## src/rtl/seg_scan_pkg.sv

```systemverilog
// Shared constants for the seg_scan four-digit display driver.
// Glyphs are active-low cathode patterns, bit 0 = segment a ... bit 6 = segment g.
package seg_scan_pkg;

  localparam int NUM_DIGITS = 4;

  localparam logic [6:0] SEG_0    = 7'b1000000;
  localparam logic [6:0] SEG_1    = 7'b1111001;
  localparam logic [6:0] SEG_2    = 7'b0100100;
  localparam logic [6:0] SEG_3    = 7'b0110000;
  localparam logic [6:0] SEG_4    = 7'b0011001;
  localparam logic [6:0] SEG_5    = 7'b0010010;
  localparam logic [6:0] SEG_6    = 7'b0000010;
  localparam logic [6:0] SEG_7    = 7'b1111000;
  localparam logic [6:0] SEG_8    = 7'b0000000;
  localparam logic [6:0] SEG_9    = 7'b0010000;
  localparam logic [6:0] SEG_DASH = 7'b0111111;
  localparam logic [6:0] SEG_OFF  = 7'h7F;

  localparam logic [3:0] AN_OFF = 4'b1111;

  // Phase within a digit slot: anti-ghosting gap first, then the digit is lit.
  typedef enum logic {
    PH_BLANK = 1'b0,
    PH_SHOW  = 1'b1
  } phase_e;

  // Active-low anode pattern that enables only digit idx.
  function automatic logic [3:0] an_select(input logic [1:0] idx);
    logic [3:0] onehot;
    onehot = 4'b0001 << idx;
    return ~onehot;
  endfunction

endpackage

```

## src/rtl/seg_decode.sv

```systemverilog
// Nibble to active-low seven-segment glyph. Non-BCD codes (A-F) show a dash.
module seg_decode
  import seg_scan_pkg::*;
(
  input  logic [3:0] i_nib,
  output logic [6:0] o_seg
);

  // Pure lookup; default covers the non-BCD codes.
  always_comb begin
    o_seg = SEG_DASH;
    case (i_nib)
      4'd0:    o_seg = SEG_0;
      4'd1:    o_seg = SEG_1;
      4'd2:    o_seg = SEG_2;
      4'd3:    o_seg = SEG_3;
      4'd4:    o_seg = SEG_4;
      4'd5:    o_seg = SEG_5;
      4'd6:    o_seg = SEG_6;
      4'd7:    o_seg = SEG_7;
      4'd8:    o_seg = SEG_8;
      4'd9:    o_seg = SEG_9;
      default: o_seg = SEG_DASH;
    endcase
  end

endmodule

```

## src/rtl/seg_scan.sv

```systemverilog
// Four-digit multiplexed common-anode display driver.
// One digit per slot of SCAN_DIV cycles; each slot opens with BLANK_CYC cycles
// of all anodes off. Inputs are sampled only at the frame boundary (last cycle
// of digit 3) so a frame never mixes two values.
// Optional blinking of the selected digit: define SEG_SCAN_BLINK_EN.
module seg_scan
  import seg_scan_pkg::*;
#(
  parameter int SCAN_DIV     = 50000,
  parameter int BLANK_CYC    = 4,
  parameter int BLINK_FRAMES = 64
) (
  input  logic        clk,
  input  logic        rst,
  input  logic [15:0] data,
  input  logic [1:0]  dot_sel,
  output logic [3:0]  an,
  output logic [6:0]  seg,
  output logic        dp
);

  localparam int CW = (SCAN_DIV > 2) ? $clog2(SCAN_DIV) : 2;

  logic [CW-1:0] r_cnt;
  logic [1:0]    r_idx;
  logic [15:0]   r_sh_data;
  logic [1:0]    r_sh_sel;
  logic [3:0]    r_an;
  logic [6:0]    r_seg;
  logic          r_dp;

  logic          w_slot_end;
  logic          w_frame_end;
  phase_e        w_phase;
  logic [3:0]    w_nib;
  logic [6:0]    w_seg;
  logic          w_hide;

  assign w_slot_end  = (r_cnt == CW'(SCAN_DIV - 1));
  assign w_frame_end = w_slot_end && (r_idx == 2'(NUM_DIGITS - 1));
  assign w_phase     = (r_cnt < CW'(BLANK_CYC)) ? PH_BLANK : PH_SHOW;

  // Slot counter and digit index; reset aborts the slot and restarts at digit 0.
  always_ff @(posedge clk) begin
    if (!rst) begin
      r_cnt <= '0;
      r_idx <= 2'd0;
    end else if (w_slot_end) begin
      r_cnt <= '0;
      r_idx <= r_idx + 2'd1;
    end else begin
      r_cnt <= r_cnt + CW'(1);
    end
  end

  // Shadow capture once per frame keeps the displayed value tear-free.
  always_ff @(posedge clk) begin
    if (!rst) begin
      r_sh_data <= 16'h0000;
      r_sh_sel  <= 2'd0;
    end else if (w_frame_end) begin
      r_sh_data <= data;
      r_sh_sel  <= dot_sel;
    end
  end

  // Select the nibble for the digit currently being scanned.
  always_comb begin
    w_nib = r_sh_data[3:0];
    case (r_idx)
      2'd0: w_nib = r_sh_data[3:0];
      2'd1: w_nib = r_sh_data[7:4];
      2'd2: w_nib = r_sh_data[11:8];
      2'd3: w_nib = r_sh_data[15:12];
      default: w_nib = r_sh_data[3:0];
    endcase
  end

  seg_decode u_decode (
    .i_nib (w_nib),
    .o_seg (w_seg)
  );

`ifdef SEG_SCAN_BLINK_EN
  localparam int FW = (BLINK_FRAMES > 1) ? $clog2(BLINK_FRAMES) : 1;

  logic [FW-1:0] r_frm;
  logic          r_blink_off;

  // Frame counter; the blink phase flips each time it wraps.
  always_ff @(posedge clk) begin
    if (!rst) begin
      r_frm       <= '0;
      r_blink_off <= 1'b0;
    end else if (w_frame_end) begin
      if (r_frm == FW'(BLINK_FRAMES - 1)) begin
        r_frm       <= '0;
        r_blink_off <= ~r_blink_off;
      end else begin
        r_frm <= r_frm + FW'(1);
      end
    end
  end

  assign w_hide = r_blink_off && (r_idx == r_sh_sel);
`else
  logic w_unused_blink;
  assign w_unused_blink = (BLINK_FRAMES > 0);
  assign w_hide         = 1'b0;
`endif

  // Registered outputs: one cycle behind (cnt, idx).
  always_ff @(posedge clk) begin
    if (!rst) begin
      r_an  <= AN_OFF;
      r_seg <= SEG_OFF;
      r_dp  <= 1'b1;
    end else if (w_phase == PH_BLANK || w_hide) begin
      r_an  <= AN_OFF;
      r_seg <= SEG_OFF;
      r_dp  <= 1'b1;
    end else begin
      r_an  <= an_select(r_idx);
      r_seg <= w_seg;
      r_dp  <= (r_idx == r_sh_sel) ? 1'b0 : 1'b1;
    end
  end

  assign an  = r_an;
  assign seg = r_seg;
  assign dp  = r_dp;

endmodule

```

## config.mk

```make
export PLATFORM = ihp-sg13g2
export DESIGN_NAME = seg_scan
export DESIGN_NICKNAME = d
export VERILOG_FILES = /design/src/rtl/seg_scan_pkg.sv /design/src/rtl/seg_decode.sv /design/src/rtl/seg_scan.sv
export SDC_FILE = /design/constraint.sdc
export NUM_CORES = 1
export LEC_CHECK = 0
export BUFFER_PORTS_ARGS = -buffer_cell sg13g2_buf_4
export CORE_ASPECT_RATIO = 1.75
export CORE_MARGIN = 25
export CORE_UTILIZATION = 45
export DETAILED_ROUTE_END_ITERATION = 10
export MAX_ROUTING_LAYER = Metal4
export PLACE_DENSITY_LB_ADDON = 0.08
export SLEW_MARGIN = 20
export SYNTH_ARGS = -nofsm -noshare
export SYNTH_HDL_FRONTEND = slang
export SYNTH_SLANG_ARGS = --single-unit
```

## constraint.sdc

```tcl
create_clock -name clk -period 1.3 [get_ports clk]
set_clock_uncertainty 0.2 [all_clocks]
set_input_delay 0.13 -clock clk [delete_from_list [all_inputs] [get_ports clk]]
set_output_delay 0.13 -clock clk [all_outputs]
set_load 0.05 [all_outputs]
```

## ihp-sg13g2_excerpts/config.mk

```make
# Excerpt of ihp-sg13g2/config.mk
# A value set with ?= is a default, which the design's own settings replace.
export DONT_USE_CELLS += \
sg13g2_lgcp_1 \
sg13g2_sighold \
sg13g2_slgcp_1 \
sg13g2_dfrbp_2
export IO_PLACER_V ?= Metal2
export IO_PLACER_H ?= Metal3
export CORE_MARGIN ?= 17.5
export PLACE_DENSITY ?= 0.65
export MIN_ROUTING_LAYER    ?= Metal2
export MAX_ROUTING_LAYER    ?= Metal5
```

## ihp-sg13g2_excerpts/tech.lef

```lef
# Excerpt of ihp-sg13g2/lef/sg13g2_tech.lef
LAYER Metal1
  TYPE ROUTING ;
  DIRECTION HORIZONTAL ;
  PITCH 0.42 ;
  WIDTH 0.16 ;
END Metal1
LAYER Metal2
  TYPE ROUTING ;
  DIRECTION VERTICAL ;
  PITCH 0.48 ;
  WIDTH 0.20 ;
END Metal2
LAYER Metal3
  TYPE ROUTING ;
  DIRECTION HORIZONTAL ;
  PITCH 0.42 ;
  WIDTH 0.20 ;
END Metal3
LAYER Metal4
  TYPE ROUTING ;
  DIRECTION VERTICAL ;
  PITCH 0.48 ;
  WIDTH 0.20 ;
END Metal4
LAYER Metal5
  TYPE ROUTING ;
  DIRECTION HORIZONTAL ;
  PITCH 0.42 ;
  WIDTH 0.20 ;
END Metal5
# Excerpt of ihp-sg13g2/lef/sg13g2_stdcell.lef
SITE CoreSite
  CLASS CORE ;
  SIZE 0.48 BY 3.78 ;
END CoreSite
```

## ihp-sg13g2_excerpts/setRC.tcl

```tcl
# Excerpt of ihp-sg13g2/setRC.tcl
# Resistance in kohm and capacitance in pF, per um of wire. Final timing uses extracted values instead.
set_layer_rc -layer Metal2 -resistance 2.53519E-03 -capacitance 1.69121E-04
set_layer_rc -layer Metal3 -resistance 1.54329E-03 -capacitance 1.82832E-04
set_layer_rc -layer Metal4 -resistance 6.31424E-04 -capacitance 1.66454E-04
set_layer_rc -layer Metal5 -resistance 6.84051E-04 -capacitance 8.57431E-05
set_wire_rc -signal -resistance 2.07259E-03 -capacitance 1.73072E-04
set_wire_rc -clock -resistance 2.48603E-03 -capacitance 1.44812E-04
```

## ihp-sg13g2_excerpts/cells.lib

```liberty
/* An excerpt, not the whole library; the values are those that the flow read. Cells: for some kinds
   of gate, the type with the most total area after synthesis of run 1. Some cells of the worst
   setup path after synthesis of run 1 are included. Delay tables are given for some arcs of that
   path, cut to the rows and columns near its slews and loads. Of an arc's conditions, only those
   that set its delay on the path are kept. The other tables are samples, cut to their first index
   points. Everything else is left out. */
/* ihp-sg13g2/lib/sg13g2_stdcell_typ_1p20V_25C.lib */
library (sg13g2_stdcell_typ_1p20V_25C) {
  delay_model : table_lookup;
  capacitive_load_unit (1,pf);
  leakage_power_unit : "1pW";
  time_unit : "1ns";
  voltage_unit : "1V";
  nom_temperature : 25;
  nom_voltage : 1.2;
  operating_conditions (sg13g2_stdcell_typ_1p20V_25C) {
    process : 1;
    temperature : 25;
    voltage : 1.2;
  }
  lu_table_template (TIMING_DELAY_7x7ds1) {
    variable_1 : input_net_transition;
    variable_2 : total_output_net_capacitance;
  }
  power_lut_template (passive_POWER_7x1ds1) {
    variable_1 : input_transition_time;
  }
  cell (sg13g2_and2_1) {
    area : 9.072;
    cell_leakage_power : 137.61;
    pin (X) {
      direction : "output";
      function : "(A*B)";
      timing () {
        related_pin : "B";
        timing_sense : positive_unate;
        timing_type : combinational;
        cell_fall (TIMING_DELAY_7x7ds1) {
          index_1 ("0.0186, 0.0966, 0.174");
          index_2 ("0.001, 0.0234");
          values ( \
            "0.0614448, 0.117965", \
            "0.0973659, 0.155017", \
            "0.120862, 0.179861" \
          );
        }
      }
    }
    pin (A) {
      direction : "input";
      capacitance : 0.00254256;
    }
    pin (B) {
      direction : "input";
      capacitance : 0.00253612;
    }
  }
  cell (sg13g2_buf_16) {
    area : 45.36;
    pin (X) {
      direction : "output";
      function : "A";
      timing () {
        related_pin : "A";
        timing_sense : positive_unate;
        timing_type : combinational;
        cell_rise (TIMING_DELAY_7x7ds1) {
          index_1 ("0.0186, 0.0966");
          index_2 ("0.001, 0.3744, 0.624");
          values ( \
            "0.0559696, 0.129942, 0.174003", \
            "0.09361, 0.168776, 0.212744" \
          );
        }
      }
    }
    pin (A) {
      direction : "input";
      capacitance : 0.0170499;
    }
  }
  cell (sg13g2_dfrbpq_1) {
    area : 48.9888;
    cell_leakage_power : 510.516;
    pin (Q) {
      direction : "output";
      function : "IQ";
      timing () {
        related_pin : "CLK";
        timing_sense : non_unate;
        timing_type : rising_edge;
        cell_fall (TIMING_DELAY_7x7ds1) {
          index_1 ("0.0186, 0.0966");
          index_2 ("0.001, 0.0234");
          values ( \
            "0.154285, 0.209118", \
            "0.191894, 0.246853" \
          );
        }
      }
    }
    pin (CLK) {
      direction : "input";
      capacitance : 0.00276968;
      internal_power () {
        rise_power (passive_POWER_7x1ds1) {
          index_1 ("0.0186, 0.0966, 0.174");
          values ( \
            "0.0110468, 0.0106605, 0.0106869" \
          );
        }
      }
    }
    pin (D) {
      direction : "input";
      capacitance : 0.00141962;
    }
    pin (RESET_B) {
      direction : "input";
      capacitance : 0.00508666;
    }
    ff (IQ,IQN) {
      clear : "RESET_B'";
      clocked_on : "CLK";
      next_state : "D";
    }
  }
  cell (sg13g2_mux2_1) {
    area : 18.144;
    cell_leakage_power : 246.339;
    pin (X) {
      direction : "output";
      function : "(!S*A0)+(S*A1)";
      timing () {
        related_pin : "S";
        timing_sense : negative_unate;
        timing_type : combinational;
        when : "(A0 * !A1)";
        cell_fall (TIMING_DELAY_7x7ds1) {
          index_1 ("0.0186, 0.0966, 0.174");
          index_2 ("0.001, 0.0234");
          values ( \
            "0.138607, 0.204684", \
            "0.171992, 0.237997", \
            "0.193266, 0.259153" \
          );
        }
      }
    }
    pin (A0) {
      direction : "input";
      capacitance : 0.00278055;
    }
    pin (A1) {
      direction : "input";
      capacitance : 0.00288461;
    }
    pin (S) {
      direction : "input";
      capacitance : 0.00505031;
    }
  }
  cell (sg13g2_nand2_2) {
    area : 10.8864;
    pin (Y) {
      direction : "output";
      function : "!(A*B)";
      timing () {
        related_pin : "A";
        timing_sense : negative_unate;
        timing_type : combinational;
        cell_fall (TIMING_DELAY_7x7ds1) {
          index_1 ("0.0966, 0.174, 0.3294");
          index_2 ("0.001, 0.0468");
          values ( \
            "0.0486642, 0.169885", \
            "0.0604594, 0.205843", \
            "0.0763355, 0.262417" \
          );
        }
      }
    }
    pin (A) {
      direction : "input";
      capacitance : 0.00559162;
    }
    pin (B) {
      direction : "input";
      capacitance : 0.00571313;
    }
  }
  cell (sg13g2_nor2_1) {
    area : 7.2576;
    cell_leakage_power : 82.9235;
    pin (Y) {
      direction : "output";
      function : "!(A+B)";
    }
    pin (A) {
      direction : "input";
      capacitance : 0.00304068;
    }
    pin (B) {
      direction : "input";
      capacitance : 0.00291906;
    }
  }
  cell (sg13g2_xnor2_1) {
    area : 14.5152;
    cell_leakage_power : 194.767;
    pin (Y) {
      direction : "output";
      function : "!(A^B)";
    }
    pin (A) {
      direction : "input";
      capacitance : 0.00562179;
    }
    pin (B) {
      direction : "input";
      capacitance : 0.00508831;
    }
  }
}
```

The excerpt's cells in the synthesized netlist of run 1
{ "synth_cell_usage": {"columns": ["cell_type", "count", "total_area_um2"], "rows": [
  ["dfrbpq_1", 48, 2351.5],
  ["and2_1", 26, 235.9],
  ["mux2_1", 10, 181.4],
  ["nor2_1", 23, 166.9],
  ["xnor2_1", 10, 145.2],
  ["buf_16", 1, 45.4],
  ["nand2_2", 1, 10.9],
  ["other types (22)", 90, 1119.5],
  ["all cells", 209, 4256.6]
]} }

Slew, load and delay along the worst setup path after synthesis of run 1
OpenSTA, ideal clock, no wires.
{ "synth_launch": {"path_kind": "reg2reg", "launch_clk_at_ns": 0.0000} }
{ "synth_path_arcs": {"columns": ["cell_type", "pins", "edge_in_out", "in_slew_ns", "fanout", "output_load_pF", "cell_delay_ns"], "rows": [
  ["dfrbpq_1", "CLK to Q", "rise to fall", 0.0000, 4, 0.0168, 0.1840],
  ["nor4_2", "A to Y", "fall to rise", 0.0598, 2, 0.0086, 0.1702],
  ["nand2_2", "A to Y", "rise to fall", 0.1368, 3, 0.0119, 0.0866],
  ["nor4_2", "A to Y", "fall to rise", 0.0664, 1, 0.0087, 0.1731],
  ["buf_8", "A to X", "rise to rise", 0.1360, 9, 0.0580, 0.1292],
  ["buf_16", "A to X", "rise to rise", 0.0465, 10, 0.0510, 0.0794],
  ["mux2_1", "S to X", "rise to fall", 0.0278, 1, 0.0025, 0.1469],
  ["and2_1", "B to X", "fall to fall", 0.0338, 1, 0.0014, 0.0695]
]} }
{ "synth_capture": {"arrival_time_ns": 1.0389, "t_required_ns": 0.9829, "setup_slack_ns": -0.0560} }

==> results.toml, run 1 <==
[run_status]
status = "finished with violations"
violations = "negative setup slack"

[worst_hold_path]
min_path_cells = 4
hp-start = "rst"
holdPathEnd = "an[2]"
hold_path_class = "primary input to register"

[cts]
clkLatencyLatePin_ns = 0.24
htree_num_levels = 3
clk_pin_slew_ns = 0.05
numCtsBuffers = 9
cts_root_buf = "buf_4"
clock_path_buffers = 2
cts_tree = "built"
clock-sinks = 48

[finish]
fin_util_pct = 67.2
syn2layout_area_growth_pct = 43.6
fillers = 451
drive_above_1_share_pct = 27.3
layout.area.seq_um2 = 2370
multi_input_area_um2 = 1790
design_area_um2 = 6110
antenna-diode-count = 0
nNetsFinal = 385

[global_route]
grt_pass1_vias = 1813
grt_use_total_pct = 6.84
antenna_found_initial = 0
grt_pass1_wl_mm = 11.8
grt-ovfl-total = 0
grt_start_max_net_pins = 9

[setup_path]
worstPathMaxFanout = 8
start_kind = "register"
crit_type = "register to register"
r2r_end = "r_sh_data[0]"
r2r_cells = 7
crit_required_ns = 1.22
rrSetupSlack_ns = -0.06
cp-end-kind = "register"
arrival_ns = 1.28
r2r-start = "r_cnt[13]"

[yosys]
yosysSeqAreaShare_pct = 55.2
syn-cell-area_um2 = 4260
synth_seq_cells = 48
synth_top_area_share_pct = 55.2
synth_area_leader_cell = "dfrbpq_1"
syn-mean-instance-area_um2 = 20.4
synth_cell_types = 29
synth_area_leaders = "dfrbpq_1 55%, and2_1 5.5%, mux2_1 4.3%, nor2_1 3.9%, mux2_2 3.8%"
syn_inst = 209
yosys_warnings = 1

[timing]
worstMarginPinSlew_ns = 0.173
maxSlewHeadroom_pct = 93.1
final_max_slew_viol_count = 0
period_share_pct = 104
finalCriticalPeriod_ns = 1.36
whs_ns = 0.0266
finalSetupViolCount = 34
final-hold-violation-count = 0
worst_slack_ns = -0.0567
fanout_violations = 0
rsz0062_at_grt = "yes"
clock.fmax_mhz = 737

[pwr]
swShare_pct = 14.7
intPower_uw = 2360
p_leak_uw = 0.227
irDropWorstVdd_v = 0.00418
power_uw = 2770
powerDensity_nw_per_um2 = 453
pwr-share-seq_pct = 71.0
power_switching_uw = 407
power_frac_comb_pct = 5.7
clkPwrFrac_pct = 23.3

[drt]
firstDrtPassIters = 4
drt_iter0_drc = 86
ant_nets = 0
vias = 1825
drc = 0
post_drt_wl_per_cell_um = 21.0
wl_mm = 7.77
vias_per_cell = 4.93

[floorplan]
rows = 33
initial_core_util_pct = 46.8
chipWidth_um = 124
n_tap_cell = 0
die_y_um = 179
die_area_um2 = 22100
pin_count = 32
fp.coreArea_um2 = 9100

[placed_design]
portBuffers = 31
placed_cell_area_um2 = 5300
dp_hpwl_mm = 5.70
finalWeightedCongestion = 0.570

[job]
cap_viol_max_count = 0
[worst max-delay path, stage by stage, from the launching register on]
cell      delay [ns]
dfrbpq_2        0.20
nor4_2          0.17
nand2_2         0.09
nor4_2          0.11
buf_2           0.14
buf_8           0.09
mux2_2          0.17
and2_1          0.07
[final cells by class]
type	instances	area share [%]
sequential	48	38.7
inverter	6	0.564
tie	48	5.70
clock buffer	16	2.97
timing repair buffer	110	22.9
multi-input combinational	142	29.2
[state kept, by name, indices dropped and copies added, names as in the netlist]
signal / cells
r_sh_sel: 2
r_idx: 2
r_cnt: 16
an: 4
seg: 7
dp: 1
r_sh_data: 16
[cells by family (layout without fill, tap and decap cells)]
kind of cell    Yosys count  count (layout)  share of synthesized area, %
compound gates           13              13                          2.86
xor+xnor                 20              20                          6.82
buf+inv                  18             132                          4.77
flops                    48              48                          55.2
mux                      22              22                          11.6
other cells               1              48                         0.171
simple gates             87              87                          18.5
[cell usage after synthesis, drive strengths merged]
library cell / n
or2: 2
nand2: 11
nand4: 6
mux4: 4
xor2: 10
buf: 12
and2: 26
xnor2: 10
nand2b: 2
nor2: 23
mux2: 18
nor4: 4
a21o: 1
tiehi: 1
o21ai: 7
nor3: 5
dfrbpq: 48
nand3b: 1
nand3: 7
inv: 6
a21oi: 5
[layer usage]
metal / wire length (um) / track usage, % / share of wire, %
Metal2: 5130 / 15.5 / 66
Metal5: 0 / - / 0
Metal4: 219 / 0 / 2.8
Metal3: 2420 / 5.46 / 31
[metrics by stage]
stage | TNS, ns | setup WS (ns) | instances
floorplan | -0.0145 | -0.00145 | 256
global placement | -0.816 | -0.0568 | 325
detailed placement | -1.33 | -0.0720 | 325
CTS | -2.28 | -0.0873 | 361
global route | -3.66 | -0.157 | 370
finish | -0.873 | -0.0567 | 370
[placed cells by master, fill, tap and decap left out]
master         count
buf_1             47
mux4_1             4
xnor2_1           10
nor2_2             9
nand3b_1           1
a21o_1             1
nand2_1            6
buf_8             11
nor3_1             1
dlygate4sd3_1     19
nand2b_1           1
nand2_2            5
nand4_1            6
nor4_2             4
inv_2              1
nor3_2             4
buf_2              8
mux2_1            10
dfrbpq_2           8
dfrbpq_1          40
and2_1            25
or2_1              2
nand3_1            7
tiehi             48
nand2b_2           1
buf_4             41
mux2_2             8
and2_2             1
inv_1              5
xor2_1            10
nor2_1            14
o21ai_1            7
a21oi_1            5
[worst max path at each step]
| stage | from | end | slack, ns |
|---|---|---|---|
| 6_report | r_cnt[13] | r_sh_data[0] | -0.06 |
| 5_1_grt | r_cnt[5] | r_cnt[15] | -0.16 |
| 4_1_cts | r_cnt[13] | r_sh_data[1] | -0.09 |
| 3_5_place_dp | r_cnt[13] | r_sh_data[13] | -0.07 |
| 3_3_place_gp | r_cnt[15] | r_sh_data[1] | -0.06 |
| 2_1_floorplan | r_cnt[13] | r_sh_data[12] | -0.001 |
[power groups by stage]
stage	clock (uW)	combinational (uW)	sequential, uW
floorplan	0	32.9	2010
global placement	0	111	1990
detailed placement	0	111	1990
CTS	671	147	1960
global route	725	172	1960
finish	646	158	1970
[timing repair]
item / CTS / global route
hold buffers: 19 / 0
pin swaps: 2 / 19
hold endpoints to repair: 20 / 0
setup buffers: 1 / 9
setup endpoints to repair: 35 / 43
gates resized for setup: 0 / 42
No activity file was read; power rests on OpenSTA's default activity.
==> run 2: changes to the inputs <==
--- a/config.mk
+++ b/config.mk
@@ -10,6 +10,7 @@
 export CORE_MARGIN = 25
 export CORE_UTILIZATION = 45
 export DETAILED_ROUTE_END_ITERATION = 10
+export HOLD_SLACK_MARGIN = 0.05
 export MAX_ROUTING_LAYER = Metal4
 export PLACE_DENSITY_LB_ADDON = 0.08
 export SLEW_MARGIN = 20
==> constraint.sdc (replaced) <==
create_clock -name clk -period 1.3 [get_ports clk]
set_clock_uncertainty 0.2 [all_clocks]
set_input_delay 0.13 -clock clk [delete_from_list [all_inputs] [get_ports clk]]
set_output_delay 0.13 -clock clk [all_outputs]
set_load 0.005 [all_outputs]
==> results.toml, run 2 (synthesis results as in run 1) <==
[floorplan]
fp.coreArea_um2 = 9100
chipWidth_um = 124
n_tap_cell = 0
die_y_um = 179
initial_core_util_pct = 46.8
rows = 33
pin_count = 32
die_area_um2 = 22100

[timing]
finalCriticalPeriod_ns = 1.36
worst_slack_ns = -0.0592
clock.fmax_mhz = 736
fanout_violations = 0
finalSetupViolCount = 29
whs_ns = 0.0647
period_share_pct = 105
maxSlewHeadroom_pct = 92.9
final-hold-violation-count = 0
worstMarginPinSlew_ns = 0.177
final_max_slew_viol_count = 0
rsz0062_at_grt = "yes"

[setup_path]
arrival_ns = 1.28
worstPathMaxFanout = 3
path_buf_inv = 2
max_stage_delay_ns = 0.20
slowest_stage = "dfrbpq_2"
crit_required_ns = 1.22
crit_type = "register to register"
cpMostUsedCell = "nor4_2"
path_cells = "nor4_2, nand2_2, nor4_2, buf_1, buf_2, mux2_2, and2_1"
cp-end-kind = "register"
start_kind = "register"
crit_family = "simple AND/OR/NAND/NOR gates"

[cts]
clk_pin_slew_ns = 0.05
cts_root_buf = "buf_4"
htree_num_levels = 3
clock_path_buffers = 2
clkLatencyLatePin_ns = 0.23
cts_tree = "built"
numCtsBuffers = 9
clock-sinks = 48

[finish]
fillers = 461
antenna-diode-count = 0
multi_input_area_um2 = 1760
final_cell_mix = "48 x tiehi, 47 x buf_1, 42 x buf_4, 41 x dfrbpq_1, 25 x and2_1"
syn2layout_area_growth_pct = 43.0
final_common_cell = "tiehi"
layout.area.seq_um2 = 2360
fin_util_pct = 66.9
nNetsFinal = 388
drive_above_1_share_pct = 24.9

[drt]
wl_mm = 7.93
drc = 0
vias = 1833
firstDrtPassIters = 4
post_drt_wl_per_cell_um = 21.3
ant_nets = 0
drt_iter0_drc = 95
vias_per_cell = 4.91

[pwr]
p_leak_uw = 0.227
irDropWorstVdd_v = 0.00444
powerDensity_nw_per_um2 = 453

[placed_design]
dp_hpwl_mm = 5.70
portBuffers = 31
finalWeightedCongestion = 0.570

[global_route]
grt_pass1_wl_mm = 12.0
grt-ovfl-total = 0
antenna_found_initial = 0
grt_start_max_net_pins = 9
grt_use_total_pct = 6.93
grt_pass1_vias = 1825

[job]
cap_viol_max_count = 0

[worst_hold_path]
hold_path_class = "primary input to register"

[run_status]
status = "finished with violations"
violations = "negative setup slack"
## run 2: cell count changes in the layout (fill, tap and decap cells not counted), sizes merged
cell and delta:
buf +1, dlygate4sd3 +2
## run 2: where the power goes
group | internal [uW] | total (uW) | switching, uW
Clock | 315 | 648 | 333
Combinational | 87.6 | 143 | 55.4
Sequential | 1960 | 1970 | 3.59
## run 2: timing repair
action,in CTS,in global routing
setup endpoints to repair,35,43
setup buffers,1,10
resized for setup,0,29
hold buffers,21,0
endpoints found under the hold margin,36,0
pin swaps,2,13
## run 2: path summary, 6_finish.rpt
kind         slack (ns)        start  cells after the start            to
max reg2reg       -0.06    r_cnt[13]                      7   r_sh_sel[1]
max               -0.06    r_cnt[13]                      7   r_sh_sel[1]
min                0.06          rst                      4  r_sh_data[3]
min reg2reg        0.16  r_sh_sel[1]                      2            dp
## run 2: layout make-up
class | instances | area share [%]
flip-flops and latches | 48 | 38.8
inverters | 6 | 0.566
multi-input cells | 142 | 28.9
tie cells | 48 | 5.72
clock buffers | 16 | 2.98
repair buffers | 113 | 23.0
## run 2: layer usage
| metal | routed length, um | vias to the layer above | track usage [%] | part of all wire, % |
|---|---|---|---|---|
| Metal1 | - | 1016 | - | - |
| Metal2 | 5090 | 760 | 15.8 | 64 |
| Metal3 | 2470 | 57 | 5.51 | 31 |
| Metal4 | 367 | 0 | 0 | 4.6 |
| Metal5 | 0 | - | - | 0 |
## run 2: metrics by stage
| step | cell area (um^2) | setup TNS [ns] | setup slack (ns) | power, uW | cells |
|---|---|---|---|---|---|
| finish | 6090 | -0.866 | -0.0592 | 2760 | 373 |
| CTS | 5840 | -2.29 | -0.0872 | 2770 | 363 |
| global route | 6090 | -3.38 | -0.146 | 2850 | 373 |
| global placement | 5300 | -0.816 | -0.0568 | 2090 | 325 |
| floorplan | 4610 | -0.0145 | -0.00145 | 2030 | 256 |
| detailed placement | 5300 | -1.33 | -0.0720 | 2090 | 325 |
## run 2: worst min-delay path: stages
cell,delay (ns)
buf_4,0.06
buf_1,0.10
buf_1,0.11
and2_1,0.08
==> run 3: changes to the inputs <==
--- a/config.mk
+++ b/config.mk
@@ -8,12 +8,11 @@
 export BUFFER_PORTS_ARGS = -buffer_cell sg13g2_buf_4
 export CORE_ASPECT_RATIO = 1.75
 export CORE_MARGIN = 25
-export CORE_UTILIZATION = 45
+export CORE_UTILIZATION = 52
 export DETAILED_ROUTE_END_ITERATION = 10
 export HOLD_SLACK_MARGIN = 0.05
 export MAX_ROUTING_LAYER = Metal4
 export PLACE_DENSITY_LB_ADDON = 0.08
-export SLEW_MARGIN = 20
 export SYNTH_ARGS = -nofsm -noshare
 export SYNTH_HDL_FRONTEND = slang
 export SYNTH_SLANG_ARGS = --single-unit
==> results.toml, run 3 (synthesis results as in run 1) <==
[finish]
final_cell_mix = "51 x buf_1, 48 x tiehi, 41 x buf_4, 40 x dfrbpq_1, 25 x and2_1"
design_area_um2 = 6250
drive_above_1_share_pct = 28.5
final_common_cell = "buf_1"
antenna-diode-count = 0
nNetsFinal = 391
fin_util_pct = 78.7
syn2layout_area_growth_pct = 46.7

[setup_path]
cp-end-kind = "register"
crit_required_ns = 1.23
crit_type = "register to register"
critPathLaunch = "r_cnt[0]"
r2r-start = "r_cnt[0]"
endpoint = "r_sh_data[0]"
crit_family = "buffers and inverters"
path_buf_inv = 4
start_kind = "register"
r2r_cells = 8
arrival_ns = 1.33
slowest_stage = "dfrbpq_2"
r2r_end = "r_sh_data[0]"
path_depth = 8
path_cells = "nand4_1, buf_4, buf_1, nor4_2, buf_8, buf_16, mux2_2, and2_1"
max_stage_delay_ns = 0.20
worstPathMaxFanout = 7
rrSetupSlack_ns = -0.11

[pwr]
power_uw = 2760
swShare_pct = 14.2
intPower_uw = 2370
p_leak_uw = 0.151
pwr-share-seq_pct = 71.2
powerDensity_nw_per_um2 = 442
clkPwrFrac_pct = 23.4
power_frac_comb_pct = 5.4
irDropWorstVdd_v = 0.0111
power_switching_uw = 393

[cts]
clock_path_buffers = 2
clk_pin_slew_ns = 0.05
cts_tree = "built"
clock-sinks = 48
numCtsBuffers = 9
clkLatencyLatePin_ns = 0.24
htree_num_levels = 3
cts_root_buf = "buf_4"

[global_route]
grt_pass1_vias = 1889
grt_pass1_wl_mm = 12.3
grt-ovfl-total = 0
grt_start_max_net_pins = 9
grt_use_total_pct = 7.88
antenna_found_initial = 0

[worst_hold_path]
hold_path_class = "primary input to register"

[timing]
finalCriticalPeriod_ns = 1.41
finalSetupViolCount = 35
clock.fmax_mhz = 712
period_share_pct = 108
worstMarginPinSlew_ns = 0.161
final_max_slew_viol_count = 0
rsz0062_at_grt = "yes"
maxSlewHeadroom_pct = 93.6
worst_slack_ns = -0.105
final-hold-violation-count = 0
fanout_violations = 0

[placed_design]
dp_hpwl_mm = 5.62
finalWeightedCongestion = 0.587
placed_cell_area_um2 = 5390
portBuffers = 31

[floorplan]
n_tap_cell = 0
pin_count = 32
initial_core_util_pct = 53.7
die_y_um = 170
chipWidth_um = 118
fp.coreArea_um2 = 7930
rows = 31
die_area_um2 = 20100

[drt]
drc = 0
wl_mm = 7.85
firstDrtPassIters = 4
drt_iter0_drc = 128
post_drt_wl_per_cell_um = 20.9
vias_per_cell = 4.88
ant_nets = 0
vias = 1833

[run_status]
status = "finished with violations"
violations = "negative setup slack"

[job]
cap_viol_max_count = 0
-- run 3: cell count changes in the layout (fill, tap and decap cells not counted), sizes merged --
cell | before | now
buf | 108 | 112
dlygate4sd3 | 21 | 20
-- run 3: worst register-to-register path, stage by stage (launching register included) --
cell and delay, ns:
dfrbpq_2 0.20, nand4_1 0.14, buf_4 0.12, buf_1 0.07, nor4_2 0.12, buf_8 0.14, buf_16 0.08, mux2_2 0.17
and2_1 0.08
-- run 3: worst min-delay path by stage --
stage / start / to / cells past startpoint
finish: rst / r_sh_data[15] / 4
detailed placement: rst / r_sh_data[8] / 2
floorplan: rst / r_sh_sel[0] / 1
global placement: rst / r_sh_data[12] / 2
global route: rst / r_sh_data[1] / 4
CTS: rst / r_sh_data[8] / 2
-- run 3: power by group through the flow --
stage	clock [uW]	combinational, uW	sequential, uW
finish	645	150	1970
CTS	664	136	1970
detailed placement	0	99.1	1990
global placement	0	98.5	1990
floorplan	0	32.9	1990
global route	728	164	1960
-- run 3: repair_timing --
item                                    4_1_cts  5_1_grt
hold buffers                                 17        3
endpoints found under the setup margin       29       47
pin swaps                                    22       19
endpoints found under the hold margin        40       25
setup buffers                                10       12
gates resized for setup                      26       19
-- run 3: through the flow --
step	TNS, ns	hold slack (ns)	setup slack [ns]	instances
5_1_grt	-4.78	0.0760	-0.169	376
3_5_place_dp	-0.966	0.108	-0.113	325
2_1_floorplan	-0.0145	0.0165	-0.00145	256
4_1_cts	-1.21	-0.142	-0.0756	366
3_3_place_gp	-0.958	0.109	-0.0929	325
6_report	-2.15	0.0757	-0.105	376
-- run 3: final cells by class --
type | instances | area (um^2)
Clock buffer | 16 | 181
Fill cell | 340 | 1690
Inverter | 6 | 34.5
Multi-Input combinational cell | 142 | 1810
Sequential cell | 48 | 2370
Tie cell | 48 | 348
Timing Repair Buffer | 116 | 1510
-- run 3: layer usage --
metal,share of wire (%),GRT usage (%),up-vias,wire length (um)
Metal5,0,-,-,0
Metal4,2.0,0,0,157
Metal2,66,17.3,777,5190
Metal3,32,6.73,29,2500
Metal1,-,-,1027,-
